$ cat src/rtl/sec32_check_encoder.sv
// sec32_check_encoder
//   Two-stage pipelined check-bit generator for the 32-bit SEC datapath.
//   Each accepted word leaves with 8 check bits chosen so that every syndrome
//   of the downstream corrector is zero for an unmodified word.
//
//   Optional feature macro: SEC32_ERR_INJECT_EN (single-shot bit-flip injector).
//
// Ports
//   clk, rst            clock (rising edge), asynchronous active-high reset
//   in_valid/in_ready   input handshake, in_data[31:0] data word
//   out_valid/out_ready output handshake
//   out_data[31:0]      data word (possibly with an injected flip)
//   out_check[7:0]      check bits
//   out_chk_en          corrector enable, mirrors out_valid
//   word_cnt[15:0]      wrapping count of delivered words
//   inj_req, inj_pos[5:0], inj_busy   injector (SEC32_ERR_INJECT_EN only)

module sec32_check_encoder (
  input  logic        clk,
  input  logic        rst,
  input  logic        in_valid,
  output logic        in_ready,
  input  logic [31:0] in_data,
  output logic        out_valid,
  input  logic        out_ready,
  output logic [31:0] out_data,
  output logic [7:0]  out_check,
  output logic        out_chk_en,
  output logic [15:0] word_cnt
`ifdef SEC32_ERR_INJECT_EN
  ,
  input  logic        inj_req,
  input  logic [5:0]  inj_pos,
  output logic        inj_busy
`endif
);

  logic        s1_valid;
  logic [31:0] s1_data;
  logic [7:0]  s1_nib;
  logic [3:0]  s1_q;
  logic [3:0]  s1_r;

  logic        s2_valid;
  logic [31:0] s2_data;
  logic [7:0]  s2_check;

  logic        s1_load;
  logic        s2_load;

  logic [7:0]  nib;
  logic [3:0]  q;
  logic [3:0]  r;
  logic [7:0]  check;

  logic [31:0] data_flip;
  logic [7:0]  check_flip;

  // Partial parities of the incoming word.
  always_comb begin
    nib = '0;
    q   = '0;
    r   = '0;
    for (int i = 0; i < 8; i++) begin
      nib[i] = ^in_data[4*i +: 4];
    end
    for (int j = 0; j < 4; j++) begin
      q[j] = in_data[j]    ^ in_data[j+4]  ^ in_data[j+8]  ^ in_data[j+12];
      r[j] = in_data[16+j] ^ in_data[20+j] ^ in_data[24+j] ^ in_data[28+j];
    end
  end

  // Final check bits from the stage-1 partials (nibble k covers d[4k+3:4k]).
  always_comb begin
    check    = '0;
    check[0] = s1_nib[4] ^ s1_nib[5] ^ s1_q[0];
    check[1] = s1_nib[6] ^ s1_nib[7] ^ s1_q[1];
    check[2] = s1_nib[4] ^ s1_nib[6] ^ s1_q[2];
    check[3] = s1_nib[5] ^ s1_nib[7] ^ s1_q[3];
    check[4] = s1_nib[0] ^ s1_nib[1] ^ s1_r[0];
    check[5] = s1_nib[2] ^ s1_nib[3] ^ s1_r[1];
    check[6] = s1_nib[0] ^ s1_nib[2] ^ s1_r[2];
    check[7] = s1_nib[1] ^ s1_nib[3] ^ s1_r[3];
  end

  assign s2_load  = s1_valid & (~s2_valid | out_ready);
  assign in_ready = ~s1_valid | s2_load;
  assign s1_load  = in_valid & in_ready;

  always_ff @(posedge clk or posedge rst) begin
    if (rst) begin
      s1_valid <= 1'b0;
      s1_data  <= '0;
      s1_nib   <= '0;
      s1_q     <= '0;
      s1_r     <= '0;
    end else begin
      if (s1_load) begin
        s1_valid <= 1'b1;
        s1_data  <= in_data;
        s1_nib   <= nib;
        s1_q     <= q;
        s1_r     <= r;
      end else if (s2_load) begin
        s1_valid <= 1'b0;
      end
    end
  end

`ifdef SEC32_ERR_INJECT_EN
  logic [5:0] inj_pos_q;

  // A flip is applied only if it was armed before this S2 load, so arming
  // during a load naturally targets the following word.
  always_comb begin
    data_flip  = '0;
    check_flip = '0;
    if (inj_busy) begin
      if (inj_pos_q[5] == 1'b0) begin
        data_flip[inj_pos_q[4:0]] = 1'b1;
      end else if (inj_pos_q[4:3] == 2'b00) begin
        check_flip[inj_pos_q[2:0]] = 1'b1;
      end
    end
  end

  always_ff @(posedge clk or posedge rst) begin
    if (rst) begin
      inj_busy  <= 1'b0;
      inj_pos_q <= '0;
    end else begin
      if (inj_busy && s2_load) begin
        inj_busy <= 1'b0;
      end else if (!inj_busy && inj_req) begin
        inj_busy  <= 1'b1;
        inj_pos_q <= inj_pos;
      end
    end
  end
`else
  assign data_flip  = '0;
  assign check_flip = '0;
`endif

  always_ff @(posedge clk or posedge rst) begin
    if (rst) begin
      s2_valid <= 1'b0;
      s2_data  <= '0;
      s2_check <= '0;
    end else begin
      if (s2_load) begin
        s2_valid <= 1'b1;
        s2_data  <= s1_data ^ data_flip;
        s2_check <= check ^ check_flip;
      end else if (out_ready) begin
        s2_valid <= 1'b0;
      end
    end
  end

  always_ff @(posedge clk or posedge rst) begin
    if (rst) begin
      word_cnt <= '0;
    end else if (s2_valid && out_ready) begin
      word_cnt <= word_cnt + 16'd1;
    end
  end

  assign out_valid  = s2_valid;
  assign out_chk_en = s2_valid;
  assign out_data   = s2_data;
  assign out_check  = s2_check;

endmodule
$ cat config.mk
export PLATFORM = ihp-sg13g2
export DESIGN_NAME = sec32_check_encoder
export DESIGN_NICKNAME = d
export VERILOG_FILES = /design/src/rtl/sec32_check_encoder.sv
export SDC_FILE = /design/constraint.sdc
export NUM_CORES = 1
export LEC_CHECK = 0
export ABC_AREA = 1
export BUFFER_PORTS_ARGS = -buffer_cell sg13g2_buf_2
export CAP_MARGIN = 40
export CORE_UTILIZATION = 40
export DETAILED_ROUTE_END_ITERATION = 10
export PLACE_DENSITY = 0.74
export SLEW_MARGIN = 20
export SYNTH_ARGS = -nofsm -noshare
export SYNTH_HDL_FRONTEND = slang
export SYNTH_SLANG_ARGS = --single-unit
$ cat constraint.sdc
create_clock -name clk -period 2 [get_ports clk]
set_input_delay 0.1 -clock clk [delete_from_list [all_inputs] [get_ports clk]]
set_output_delay 0.1 -clock clk [all_outputs]
set_load 0.01 [all_outputs]
$ cat ihp-sg13g2_excerpts/config.mk
# From ihp-sg13g2/config.mk (excerpt)
# The design's config.mk overrides what is set with ?=.
export DONT_USE_CELLS += \
sg13g2_lgcp_1 \
sg13g2_sighold \
sg13g2_slgcp_1 \
sg13g2_dfrbp_2
export IO_PLACER_V ?= Metal2
export IO_PLACER_H ?= Metal3
export CORE_MARGIN ?= 17.5
export PLACE_DENSITY ?= 0.65
export MIN_ROUTING_LAYER    ?= Metal2
export MAX_ROUTING_LAYER    ?= Metal5
$ cat ihp-sg13g2_excerpts/tech.lef
# From ihp-sg13g2/lef/sg13g2_tech.lef (excerpt)
LAYER Metal1
  TYPE ROUTING ;
  DIRECTION HORIZONTAL ;
  PITCH 0.42 ;
  WIDTH 0.16 ;
END Metal1
LAYER Metal2
  TYPE ROUTING ;
  DIRECTION VERTICAL ;
  PITCH 0.48 ;
  WIDTH 0.20 ;
END Metal2
LAYER Metal3
  TYPE ROUTING ;
  DIRECTION HORIZONTAL ;
  PITCH 0.42 ;
  WIDTH 0.20 ;
END Metal3
LAYER Metal4
  TYPE ROUTING ;
  DIRECTION VERTICAL ;
  PITCH 0.48 ;
  WIDTH 0.20 ;
END Metal4
LAYER Metal5
  TYPE ROUTING ;
  DIRECTION HORIZONTAL ;
  PITCH 0.42 ;
  WIDTH 0.20 ;
END Metal5
# From ihp-sg13g2/lef/sg13g2_stdcell.lef (excerpt)
SITE CoreSite
  CLASS CORE ;
  SIZE 0.48 BY 3.78 ;
END CoreSite
$ cat ihp-sg13g2_excerpts/setRC.tcl
# From ihp-sg13g2/setRC.tcl (excerpt)
# Resistance in kohm and capacitance in pF, per um of wire. Final timing uses extracted values instead.
set_layer_rc -layer Metal2 -resistance 2.53519E-03 -capacitance 1.69121E-04
set_layer_rc -layer Metal3 -resistance 1.54329E-03 -capacitance 1.82832E-04
set_layer_rc -layer Metal4 -resistance 6.31424E-04 -capacitance 1.66454E-04
set_layer_rc -layer Metal5 -resistance 6.84051E-04 -capacitance 8.57431E-05
set_wire_rc -signal -resistance 2.07259E-03 -capacitance 1.73072E-04
set_wire_rc -clock -resistance 2.48603E-03 -capacitance 1.44812E-04
$ cat ihp-sg13g2_excerpts/cells.lib
/* Parts of the Liberty data used for synthesis and timing (excerpt, values as in the source). It
   holds, for a selection of cell families, the type with the most total area after synthesis of the
   first run. Some cells of the worst setup path after layout of the first run are included. Some of
   that path's arcs have their delay table, in full. Other cells, attributes and tables are omitted.
   */
/* ihp-sg13g2/lib/sg13g2_stdcell_typ_1p20V_25C.lib */
library (sg13g2_stdcell_typ_1p20V_25C) {
  delay_model : table_lookup;
  capacitive_load_unit (1,pf);
  leakage_power_unit : "1pW";
  time_unit : "1ns";
  voltage_unit : "1V";
  nom_temperature : 25;
  nom_voltage : 1.2;
  operating_conditions (sg13g2_stdcell_typ_1p20V_25C) {
    process : 1;
    temperature : 25;
    voltage : 1.2;
  }
  lu_table_template (TIMING_DELAY_7x7ds1) {
    variable_1 : input_net_transition;
    variable_2 : total_output_net_capacitance;
  }
  cell (sg13g2_dfrbpq_1) {
    area : 48.9888;
    cell_leakage_power : 510.516;
    pin (Q) {
      direction : "output";
      function : "IQ";
      max_capacitance : 0.3;
      timing () {
        related_pin : "CLK";
        timing_sense : non_unate;
        timing_type : rising_edge;
        cell_rise (TIMING_DELAY_7x7ds1) {
          index_1 ("0.0186, 0.0966, 0.174, 0.3294, 0.6408, 1.263, 2.5074");
          index_2 ("0.001, 0.0234, 0.039, 0.0648, 0.108, 0.18, 0.3");
          values ( \
            "0.156312, 0.221556, 0.264872, 0.336742, 0.456284, 0.655461, 0.98727", \
            "0.193883, 0.259702, 0.303134, 0.374646, 0.494267, 0.693571, 1.02603", \
            "0.219552, 0.28525, 0.328671, 0.400172, 0.519756, 0.718981, 1.05283", \
            "0.258003, 0.323679, 0.367198, 0.438686, 0.558207, 0.75734, 1.0894", \
            "0.313349, 0.378983, 0.422406, 0.494019, 0.613563, 0.812697, 1.14462", \
            "0.389671, 0.455303, 0.498808, 0.570266, 0.689911, 0.889149, 1.22102", \
            "0.492522, 0.55849, 0.601935, 0.673454, 0.793027, 0.992345, 1.32417" \
          );
        }
      }
    }
    pin (CLK) {
      direction : "input";
      capacitance : 0.00276968;
    }
    pin (D) {
      direction : "input";
      capacitance : 0.00141962;
    }
    pin (RESET_B) {
      direction : "input";
      capacitance : 0.00508666;
    }
    ff (IQ,IQN) {
      clear : "RESET_B'";
      clocked_on : "CLK";
      next_state : "D";
    }
  }
  cell (sg13g2_mux2_1) {
    area : 18.144;
    cell_leakage_power : 246.339;
    pin (X) {
      direction : "output";
      function : "(!S*A0)+(S*A1)";
      max_capacitance : 0.3;
    }
    pin (A0) {
      direction : "input";
      capacitance : 0.00278055;
    }
    pin (A1) {
      direction : "input";
      capacitance : 0.00288461;
    }
    pin (S) {
      direction : "input";
      capacitance : 0.00505031;
    }
  }
  cell (sg13g2_nand2_1) {
    area : 7.2576;
    cell_leakage_power : 81.2456;
    pin (Y) {
      direction : "output";
      function : "!(A*B)";
      max_capacitance : 0.3;
      timing () {
        related_pin : "A";
        timing_sense : negative_unate;
        timing_type : combinational;
        cell_rise (TIMING_DELAY_7x7ds1) {
          index_1 ("0.0186, 0.0966, 0.174, 0.3294, 0.6408, 1.263, 2.5074");
          index_2 ("0.001, 0.0234, 0.039, 0.0648, 0.108, 0.18, 0.3");
          values ( \
            "0.022718, 0.0868603, 0.130096, 0.20142, 0.320847, 0.520133, 0.85146", \
            "0.0437056, 0.129513, 0.174291, 0.246105, 0.365471, 0.565524, 0.89649", \
            "0.0541793, 0.163308, 0.213434, 0.287968, 0.407899, 0.606988, 0.938816", \
            "0.0673349, 0.215685, 0.278617, 0.36541, 0.493274, 0.695091, 1.0268", \
            "0.0822709, 0.29173, 0.37664, 0.49014, 0.644312, 0.865312, 1.20561", \
            "0.0964593, 0.388683, 0.511224, 0.665425, 0.871485, 1.1448, 1.53076", \
            "0.10454, 0.507495, 0.681373, 0.905076, 1.19194, 1.56387, 2.05647" \
          );
        }
      }
    }
    pin (A) {
      direction : "input";
      capacitance : 0.00288593;
    }
    pin (B) {
      direction : "input";
      capacitance : 0.00297812;
    }
  }
  cell (sg13g2_xnor2_1) {
    area : 14.5152;
    cell_leakage_power : 194.767;
    pin (Y) {
      direction : "output";
      function : "!(A^B)";
      max_capacitance : 0.3;
    }
    pin (A) {
      direction : "input";
      capacitance : 0.00562179;
    }
    pin (B) {
      direction : "input";
      capacitance : 0.00508831;
    }
  }
}
[After elaboration in Yosys (flattened, before gate mapping)]
Cells that the tools add are included.
W data, S select, Z words.
Word-level totals
  bits in registers: 106
  latch bits: 0
  RAM bits: 0
  bits in read-only memories: 0
  input port bits: 36
  memories: 0
Cells by class
  add/subtract/negate cells: 1
  $mul: 0
  div/mod/pow operators: 0
  magnitude comparators: 0
  equal/unequal tests: 0
  shifts and indexed selects: 0
  muxes and demuxes: 4
  bitwise operators: 46
  reductions and logical operators: 11
Operators with widths (number)
  $xor A1 B1 Y1: 40
  $reduce_xor A4 Y1: 8
  $add A16 B1 Y16 const B: 1
  $mux W1: 4
  $reduce_bool A2 Y1: 2
  $and A1 B1 Y1: 2
  $not A1 Y1: 2
  $or A1 B1 Y1: 2
  $logic_and A1 B1 Y1: 1

[Depth between registers and ports, before layout]
Gate-level depths: netlist of the first run.
  depth in word-level cells: 6
  depth in mapped cells: 8
  gate-level depth less buffers: 8

[Worst setup path after synthesis of the first run]
No wires, ideal clock.
  path type: register to register
  start: register word_cnt[0]
  end: register word_cnt[15]
  setup time: 118 ps
  data arrival time: 947 ps
  path slack: 935 ps
  stages on the path, launching flop included: 9
  buffers on the path: 0
  cells stage by stage: dfrbpq_1 -> nand2_2 -> nor2_2 -> nand3_1 -> nor3_2 -> nand3_1 -> nor2b_2 -> nand3_1 -> nand2_1
On the way
  cells in the longest elaborated chain, start to end: 1
RTL lines
  from (decl): line 29  | output logic [15:0] word_cnt
  from (signal assigned): line 165  | word_cnt <= word_cnt + 16'd1;
  $add A16 B1 Y16: line 165
No other way between the ends.
A chain may end at the register's enable or synchronous reset.

[Final worst setup path of the first run]
Ends and elaborated chain as after synthesis.

[Cells and area after synthesis of the first run, for the excerpt's cell types]
Instances and area
  dfrbpq_1: number 106, area of all instances 5192.8 um2
  xnor2_1: number 67, area of all instances 972.5 um2
  mux2_1: number 52, area of all instances 943.5 um2
  nand2_1: number 41, area of all instances 297.6 um2
  other types (17): number 108, area of all instances 965.3 um2
  total: number 374, area of all instances 8371.6 um2

[Slew, load and delay along the final worst setup path of the first run]
Loads are pin plus wire capacitance. Wire resistance can move a delay away from a plain table lookup.
Start of the path
  path type: register to register
  clock arrival at the launching flip-flop: 0.2916 ns
Arcs
  dfrbpq_1: arc CLK -> Q, transitions rise -> rise, wire delay to the input 0.0000 ns, input transition 0.0297 ns, output load 0.0264 pF, cell delay 0.2351 ns, output arrival 0.5268 ns
  nand2_2: arc A -> Y, transitions rise -> fall, wire delay to the input 0.0002 ns, input transition 0.1127 ns, output load 0.0102 pF, cell delay 0.0765 ns, output arrival 0.6034 ns
  nor2_2: arc A -> Y, transitions fall -> rise, wire delay to the input 0.0000 ns, input transition 0.0561 ns, output load 0.0112 pF, cell delay 0.0827 ns, output arrival 0.6862 ns
  nand3_1: arc A -> Y, transitions rise -> fall, wire delay to the input 0.0001 ns, input transition 0.0665 ns, output load 0.0190 pF, cell delay 0.1748 ns, output arrival 0.8610 ns
  nor4_1: arc D -> Y, transitions fall -> rise, wire delay to the input 0.0000 ns, input transition 0.1778 ns, output load 0.0182 pF, cell delay 0.3298 ns, output arrival 1.1909 ns
  nand4_1: arc A -> Y, transitions rise -> fall, wire delay to the input 0.0005 ns, input transition 0.3570 ns, output load 0.0040 pF, cell delay 0.1631 ns, output arrival 1.3546 ns
  nand2_1: arc A -> Y, transitions fall -> rise, wire delay to the input 0.0000 ns, input transition 0.1302 ns, output load 0.0036 pF, cell delay 0.0592 ns, output arrival 1.4138 ns
  nand2_1: arc A -> Y, transitions rise -> fall, wire delay to the input 0.0000 ns, input transition 0.0456 ns, output load 0.0026 pF, cell delay 0.0454 ns, output arrival 1.4593 ns
End of the path
  data arrival time: 1.4593 ns
  required time: 2.1763 ns
  path slack: 0.7170 ns

==> metrics, run 1 <==
result of the run=finished with violations; failing checks=fanout limit; register area share after synthesis=0.6203; maximum vdd drop=5.176 mV; fillers=1098; top post-synthesis cells by area=dfrbpq_1 62%, xnor2_1 12%, mux2_1 11%; Critical Path AT=1460 ps; Synth Cell Area=0.008372 mm2; Wirelength per Cell=28.20 um; register area=0.005193 mm2; crit end category=flop; Leak=693.7 nW; Slew Viols, Final=0; top-level I/O count=95; Die H=179.7 um; antenna violations before repair=0; WL final=14640 um; Synth Net Count=410; worst min-delay path class=primary input to flop; top post-synthesis cells by count=106 x dfrbpq_1, 67 x xnor2_1, 52 x mux2_1; pwr/cell area=645.1 mW/mm2; Post-synth top flop=dfrbpq_1; worst clock skew=6.378 ps; Synth area leader=dfrbpq_1; 1st-pass router iterations=4; n_taps=0; core area=0.02014 mm2; CTS Sinks=106; area of the multi-input gates=0.002972 mm2; hold violation count in the final report=0; share of layout cells above drive strength 1=0.2370; IO Port Bufs=94; Req. time, crit path=2180 ps; clk slew on worst S/H paths=30 ps; later-pin clock latency in the skew report=300 ps; Switching Fraction=0.1978; Int Pwr=5.313 mW; dpl hpwl=11600 um; Initial Util=0.4157; Final WS setup=717.0 ps; Diodes inserted=0; root buf cell=buf_8; largest net degree at the start of global routing=17; Switch Pwr=1.310 mW; # DRC=0; initial drt markers=145; Antenna Violating Nets Remaining=0; final net count=551; fmax=0.7794 GHz; H-tree depth=4; syn_area_per_cell=22.38 um2; Vias=2967; Rows=37; Cells after DPL=491; Worst-Margin Slew=365.3 ps; post-synthesis cell type count=21; max-cap violations=0; final setup fails=0; CTS tree=built; grt ovf=0; global-route wire length before repair=22460 um; pre-CTS WS=752.3 ps; max-fanout violation count=1; Seq pwr share=0.567; synthesized flop and latch total=106; fin cells=519; Clock Tree Buf Depth=2; combinational power share=0.160; Via density=5.717; area growth from synthesis to layout=22.65%; Inserted Clock Buffers=17; clock power share=0.272; setup_tns=0 ps; post-layout util=0.5098; Final Total Pwr=6.624 mW; top-count cell post-synth=dfrbpq_1; Synth top area share=0.6203; vias in the first global route=3307; post-route clock period utilization=0.6415; min Tclk post-route=1283 ps; routability congestion estimate=0.4927; Slew Limit Headroom=0.8543; Synth Instances=374; Yosys warnings=1; critical path class=flop to flop; RSZ-0062 raised after global routing=no; Die ar.=0.03228 mm2; GRT Overall Usage=0.06291; die width=179.7 um; crit path launch type=flop; CP max FO=5
[flip-flops by register name (all words and copies together) (netlist names)]
name	count
out_data	32
s1_data	32
word_cnt	16
out_check	8
s1_nib	8
s1_q	4
s1_r	4
out_chk_en	1
s1_valid	1
[cell families after synthesis]
group | count (synthesis) | share of synthesized area
AO/OA/AOI/OAI | 40 | 0.04335
XOR/XNOR | 76 | 0.1318
buffers and inverters | 31 | 0.02471
flip-flops | 106 | 0.6203
multiplexers | 52 | 0.1127
AND/OR/NAND/NOR | 69 | 0.06719
[timing repair]
item,CTS,global route
setup buffers,0,0
gates resized for setup,0,0
hold endpoints to repair,0,5
hold buffers,0,5
[metal layers]
layer / global-route usage / part of all wire / wire length (um) / vias up
Metal3: 0.1030 / 0.44 / 6490 / 26
Metal5: 0 / 0 / 0 / -
Metal2: 0.1536 / 0.55 / 8039 / 1330
Metal4: 0 / 0.0073 / 107 / 0
Metal1: - / - / - / 1611
[area by class of cell]
class                           count  share of cell area
Clock buffer                       17             0.07298
Sequential cell                   106              0.5057
Multi-Input combinational cell    237              0.2895
Clock inverter                      6            0.003181
Timing Repair Buffer              137              0.1198
Inverter                           16            0.008835
[layout by cell type, fill, tap and decap left out]
master	instances
a21oi_1	10
and3_1	1
buf_1	35
buf_16	16
buf_2	96
buf_8	2
dfrbpq_1	106
dlygate4sd3_1	5
inv_1	20
inv_2	2
mux2_1	52
nand2_1	41
nand2_2	3
nand3_1	6
nand4_1	1
nor2_1	9
nor2_2	2
nor2b_2	1
nor3_1	3
nor3_2	1
nor4_1	1
o21ai_1	30
xnor2_1	67
xor2_1	9
[critical path, stage by stage, from the launching register on]
cell,delay [ps]
dfrbpq_1,240
nand2_2,80
nor2_2,80
nand3_1,170
nor4_1,330
nand4_1,160
nand2_1,60
nand2_1,50
[final timing paths]
| kind | startpoint | endpoint | slack, ps | cells past startpoint |
|---|---|---|---|---|
| max reg2reg | word_cnt[0]$_DFFE_PP0P_ | word_cnt[15]$_DFFE_PP0P_ | 720 | 7 |
| min reg2reg | out_data[29]$_DFFE_PP0P_ | out_data[29]$_DFFE_PP0P_ | 290 | 2 |
| max | word_cnt[0]$_DFFE_PP0P_ | word_cnt[15]$_DFFE_PP0P_ | 720 | 7 |
| min | in_data[30] | s1_data[30]$_DFFE_PP0P_ | 20 | 3 |
| max in group asynchronous | rst | s1_data[4]$_DFFE_PP0P_ | 1260 | 5 |
| min in group asynchronous | rst | word_cnt[15]$_DFFE_PP0P_ | 90 | 2 |
[per-stage QoR]
step	area [um2]	hold WS, ps
2_1_floorplan	8373	214.1
3_3_place_gp	9404	278.8
3_5_place_dp	9404	285.3
4_1_cts	10190	4.813
5_1_grt	10270	2.853
6_report	10270	17.11
[power by group through the flow]
stage          sequential (mW)  clock [mW]  combinational [mW]
6_report                  3.76        1.80                1.06
5_1_grt                   3.81        1.91                1.19
3_5_place_dp              3.79           0                1.08
2_1_floorplan             3.81           0               0.544
4_1_cts                   3.77        1.83                1.08
3_3_place_gp              3.77           0                1.07
Power figures use the tool's default switching activity.
==> inputs of run 2 (changes only) <==
--- a/config.mk
+++ b/config.mk
@@ -5,12 +5,12 @@
 export SDC_FILE = /design/constraint.sdc
 export NUM_CORES = 1
 export LEC_CHECK = 0
-export ABC_AREA = 1
+export ABC_AREA = 0
 export BUFFER_PORTS_ARGS = -buffer_cell sg13g2_buf_2
 export CAP_MARGIN = 40
 export CORE_UTILIZATION = 40
 export DETAILED_ROUTE_END_ITERATION = 10
-export PLACE_DENSITY = 0.74
+export PLACE_DENSITY = 0.71
 export SLEW_MARGIN = 20
 export SYNTH_ARGS = -nofsm -noshare
 export SYNTH_HDL_FRONTEND = slang
==> constraint.sdc (replaced) <==
create_clock -name clk -period 1.2 [get_ports clk]
set_input_delay 0.06 -clock clk [delete_from_list [all_inputs] [get_ports clk]]
set_output_delay 0.06 -clock clk [all_outputs]
set_load 0.01 [all_outputs]
==> run 2 against run 1 <==
Net effect: the flow still finishes with violations (fanout limit); utilization grew 2.6 points; sequential power grew 63%; clock skew shrank 4.2 ps; wire length grew 0.20%; synthesized cell count shrank 8.8%; clock power grew 67%; first-iteration DRC count shrank 30%; critical path type unchanged.
==> metrics, run 2 <==
Leak=677.6 nW; worst clock skew=2.166 ps; Int Pwr=8.663 mW; Cells after DPL=462; Clock Tree Buf Depth=2; crit-path cells=and4_1, nand4_1, buf_2, nor3_2, xor2_1; WL final=14670 um; register area share after synthesis=0.6226; pwr/cell area=989.5 mW/mm2; top post-synthesis cells by area=dfrbpq_1 62%, mux2_1 14%, xnor2_1 12%; max-cap violations=0; Buf/Inv on CP=1; combinational power share=0.147; CP max FO=8; largest net degree at the start of global routing=17; fmax=0.9002 GHz; max-fanout violation count=1; result of the run=finished with violations; routability congestion estimate=0.5117; failing checks=fanout limit; Switch Pwr=2.021 mW; clock power share=0.281; vias in the first global route=3403; IO Port Bufs=94; dpl hpwl=11450 um; Post-synth top flop=dfrbpq_1; post-route clock period utilization=0.9257; Critical Path AT=1280 ps; crit path launch type=flop; CTS Sinks=106; setup_tns=0 ps; top-level I/O count=95; commonest non-fill, non-tap cells in the layout=106 x buf_2, 106 x dfrbpq_1, 67 x xnor2_1; area growth from synthesis to layout=29.45%; synthesized flop and latch total=106; initial drt markers=101; root buf cell=buf_8; CTS tree=built; Synth Instances=341; Vias=2960; RSZ-0062 raised after global routing=no; Worst-Margin Slew=231.4 ps; DR WL Metal3=6445 um; highest metal used=Metal5; Diodes inserted=0; final setup fails=0; global-route wire length before repair=22740 um; Inserted Clock Buffers=17; critical path class=flop to flop; Die ar.=0.03218 mm2; hold violation count in the final report=0; Synth top area share=0.6226; min Tclk post-route=1111 ps; # DRC=0; grt ovf=0; fin cells=520; H-tree depth=4; worst min-delay path class=primary input to asynchronous set/reset pin; clk slew on worst S/H paths=30 ps; core area=0.02014 mm2; Via density=5.692; WL Metal4=55 um; Slew Limit Headroom=0.9077; 1st-pass router iterations=4; Synth area leader=dfrbpq_1; top-count cell post-synth=dfrbpq_1; Synth Cell Area=0.008341 mm2; Antenna Violating Nets Remaining=0; Yosys warnings=1; Wirelength per Cell=28.20 um; Seq pwr share=0.572; syn_area_per_cell=24.46 um2; later-pin clock latency in the skew report=300 ps; maximum vdd drop=11.47 mV; Switching Fraction=0.1891; GRT Overall Usage=0.06334; Slew Viols, Final=0; Rows=37; top post-synthesis cells by count=106 x dfrbpq_1, 67 x xnor2_1, 64 x mux2_1; die width=179.4 um; Initial Util=0.4141; CP delay by family, top=simple AND/OR/NAND/NOR gates; Die H=179.4 um; n_taps=0; final net count=552; Worst path max stage delay=250 ps; Req. time, crit path=1370 ps; antenna violations before repair=0; wl on Metal2=8159 um; crit end category=flop; Synth Net Count=377; share of layout cells above drive strength 1=0.2538; post-synthesis cell type count=19; slowest stage cell on the critical path=dfrbpq_1
-- run 2: through the flow --
step | instance area, um2 | util | setup slack, ps | total power [mW] | hold WS, ps
after floorplan | 8343 | - | 4.351 | 6.933 | 156.8
after global placement | 9451 | 0.4693 | 137.5 | 7.636 | 248.3
after detailed placement | 9451 | 0.4693 | 64.79 | 7.687 | 243.8
after CTS | 10790 | 0.5357 | 63.11 | 10.79 | 56.75
after global routing | 10800 | 0.5361 | 10.16 | 11.11 | 51.97
final | 10800 | 0.5361 | 89.11 | 10.68 | 46.71
-- run 2: what timing repair did --
item | CTS | global route
setup buffers | 0 | 1
endpoints found under the setup margin | 0 | 1
hold endpoints to repair | 35 | 0
hold buffers | 34 | 0
gates resized for setup | 0 | 0
-- run 2: routing by layer --
layer,vias up,global-route usage
Metal2,1353,0.1578
Metal3,18,0.1013
Metal4,2,0
Metal5,-,0
Metal1,1587,-
-- run 2: final timing paths --
path / startpoint / endpoint / slack [ps] / cells past startpoint
max in group asynchronous: rst / out_data[2]$_DFFE_PP0P_ / 710 / 4
setup reg to reg: out_chk_en$_DFFE_PP0P_ / word_cnt[11]$_DFFE_PP0P_ / 90 / 5
hold / removal: rst / word_cnt[3]$_DFFE_PP0P_ / 50 / 2
setup / recovery: out_chk_en$_DFFE_PP0P_ / word_cnt[11]$_DFFE_PP0P_ / 90 / 5
hold reg to reg: word_cnt[15]$_DFFE_PP0P_ / word_cnt[15]$_DFFE_PP0P_ / 280 / 1
min in group clk: word_cnt[15]$_DFFE_PP0P_ / word_cnt[15]$_DFFE_PP0P_ / 280 / 1
-- run 2: cells by family (layout without fill, tap and decap cells) --
logic type | Yosys count | after routing | share of synthesized area
flops | 106 | 106 | 0.6226
mux | 64 | 64 | 0.1392
simple gates | 52 | 52 | 0.05547
xor+xnor | 80 | 80 | 0.1392
buf+inv | 15 | 194 | 0.01740
compound gates | 24 | 24 | 0.02610
-- run 2: power groups by stage --
| stage | clock network [mW] | logic, mW | registers, mW |
|---|---|---|---|
| after CTS | 3.06 | 1.61 | 6.12 |
| after global routing | 3.19 | 1.73 | 6.19 |
| after global placement | 0 | 1.50 | 6.13 |
| after detailed placement | 0 | 1.53 | 6.16 |
| final | 3.00 | 1.57 | 6.11 |
| after floorplan | 0 | 0.764 | 6.17 |
-- run 2: layout make-up --
cell class,instances,area (um2)
multi-input combinational,220,3003
fill,1045,9342
timing repair buffer,169,1807
inverter,2,12.70
clock inverter,6,32.66
clock buffer,17,749.3
sequential,106,5193
==> inputs of run 3 (changes only) <==
--- a/config.mk
+++ b/config.mk
@@ -10,7 +10,7 @@
 export CAP_MARGIN = 40
 export CORE_UTILIZATION = 40
 export DETAILED_ROUTE_END_ITERATION = 10
-export PLACE_DENSITY = 0.71
+export PLACE_DENSITY_LB_ADDON = 0.2
 export SLEW_MARGIN = 20
 export SYNTH_ARGS = -nofsm -noshare
 export SYNTH_HDL_FRONTEND = slang
==> run 3 against run 2 <==
Net effect: the flow still finishes with violations (fanout limit); non-clock buffer count grew 5; utilization grew 0.27 points; combinational power is essentially flat; final cell count grew 0.96%; global-route usage is essentially flat; largest power group unchanged; highest routed layer is now Metal4.
==> metrics, run 3 (synthesis results as in run 2) <==
result of the run=finished with violations; failing checks=fanout limit; global-route wire length before repair=22590 um; H-tree depth=4; Buf/Inv on CP=3; r2r worst-path depth=6; Inserted Clock Buffers=17; R2R setup slack=130 ps; later-pin clock latency in the skew report=290 ps; pwr/cell area=986.6 mW/mm2; max-fanout violation count=1; n_taps=0; core area=0.02014 mm2; commonest non-fill, non-tap cell in the layout=dfrbpq_1; WL Metal4=18 um; max-cap violations=0; top-level I/O count=95; WL final=14480 um; Resized cells post-CTS=0; root buf cell=buf_8; Leak=669.6 nW; Worst-Margin Slew=227.7 ps; worst min-delay path class=primary input to asynchronous set/reset pin; Diodes inserted=0; Worst path max stage delay=250 ps; RSZ-0062 raised after global routing=no; routability congestion estimate=0.4998; final setup fails=0; largest net degree at the start of global routing=17; wl on Metal2=8015 um; vias in the first global route=3359; final net count=557; fmax=0.9367 GHz; Critical Path AT=1240 ps; critical path class=flop to flop; Slew Limit Headroom=0.9092; highest metal used=Metal4; Die ar.=0.03218 mm2; Worst path depth=6; Antenna Violating Nets Remaining=0; pre-CTS WS=78.06 ps; share of layout cells above drive strength 1=0.2457; reg-to-reg endpoint=s1_nib[4]$_DFFE_PP0P_; GRT Overall Usage=0.06290; post-route clock period utilization=0.8897; crit end category=flop; hold violation count in the final report=0; 1st-pass router iterations=4; Clock Tree Buf Depth=2; # DRC=0; setup_tns=0 ps; min Tclk post-route=1068 ps; CP max FO=8; die width=179.4 um; Die H=179.4 um; commonest non-fill, non-tap cells in the layout=106 x dfrbpq_1, 102 x buf_2, 67 x xnor2_1; Via density=5.537; Final WS setup=132.4 ps; Wirelength per Cell=27.58 um; worst clock skew=3.542 ps; crit-path cells=nand3b_1, nand2_1, buf_8, buf_1, buf_1, o21ai_1; Initial Util=0.4141; CTS tree=built; Slew Viols, Final=0; IO Port Bufs=94; most used cell, CP=buf_1; area growth from synthesis to layout=30.11%; DR WL Metal3=6448 um; CTS Sinks=106; initial drt markers=91; Rows=37; CP delay by family, top=buffers and inverters; clk slew on worst S/H paths=30 ps; Vias=2907; slowest stage cell on the critical path=dfrbpq_1; maximum vdd drop=12.24 mV; grt ovf=0; R2R Path Start=out_chk_en$_DFFE_PP0P_; crit path launch type=flop; dpl hpwl=11190 um; Req. time, crit path=1370 ps; antenna violations before repair=0
## run 3: what timing repair did
item                       4_1_cts  5_1_grt
setup endpoints to repair        0       24
hold endpoints to repair        35        0
hold buffers                    34        0
setup buffers                    0        3
## run 3: how the worst max path moves through the flow
| stage | startpoint | to | slack [ps] |
|---|---|---|---|
| 2_1_floorplan | rst | out_check[0]$_DFFE_PP0P_ | 4 |
| 3_3_place_gp | out_chk_en$_DFFE_PP0P_ | word_cnt[15]$_DFFE_PP0P_ | 120 |
| 3_5_place_dp | out_chk_en$_DFFE_PP0P_ | word_cnt[11]$_DFFE_PP0P_ | 80 |
| 4_1_cts | out_chk_en$_DFFE_PP0P_ | word_cnt[11]$_DFFE_PP0P_ | 80 |
| 5_1_grt | out_chk_en$_DFFE_PP0P_ | s1_nib[4]$_DFFE_PP0P_ | 10 |
| 6_report | out_chk_en$_DFFE_PP0P_ | s1_nib[4]$_DFFE_PP0P_ | 130 |
## run 3: worst register-to-register path, stage delays in order, from the launching register on
cell and delay [ps]:
dfrbpq_1 250, nand3b_1 130, nand2_1 100, buf_8 100, buf_1 140, buf_1 140
o21ai_1 80
## run 3: per-stage QoR
stage	std cells	utilization	area, um2	hold WS [ps]	total power, mW
after global placement	465	0.4710	9486	227.5	7.658
after detailed placement	465	0.4710	9486	235.1	7.688
final	525	0.5388	10850	75.26	10.71
after CTS	522	0.5374	10820	75.41	10.84
after global routing	525	0.5388	10850	75.32	11.14
after floorplan	341	-	8343	156.8	6.933
## run 3: area by class of cell
type	count	area, um2
Sequential cell	106	5193
Multi-Input combinational cell	220	3003
Fill cell	1061	9288
Timing Repair Buffer	174	1862
Clock inverter	6	32.66
Inverter	2	12.70
Clock buffer	17	749.3
## run 3: power by group
| part | switching [mW] | total [mW] | internal, mW |
|---|---|---|---|
| Clock | 1.03 | 3.04 | 2.01 |
| Combinational | 0.667 | 1.57 | 0.902 |
| Sequential | 0.335 | 6.09 | 5.76 |
| Total | 2.04 | 10.7 | 8.67 |
## run 3: layer usage
metal / vias to the layer above / GRT usage
Metal1: 1611 / -
Metal2: 1292 / 0.1555
Metal3: 4 / 0.1015
Metal4: 0 / 0
Metal5: - / 0
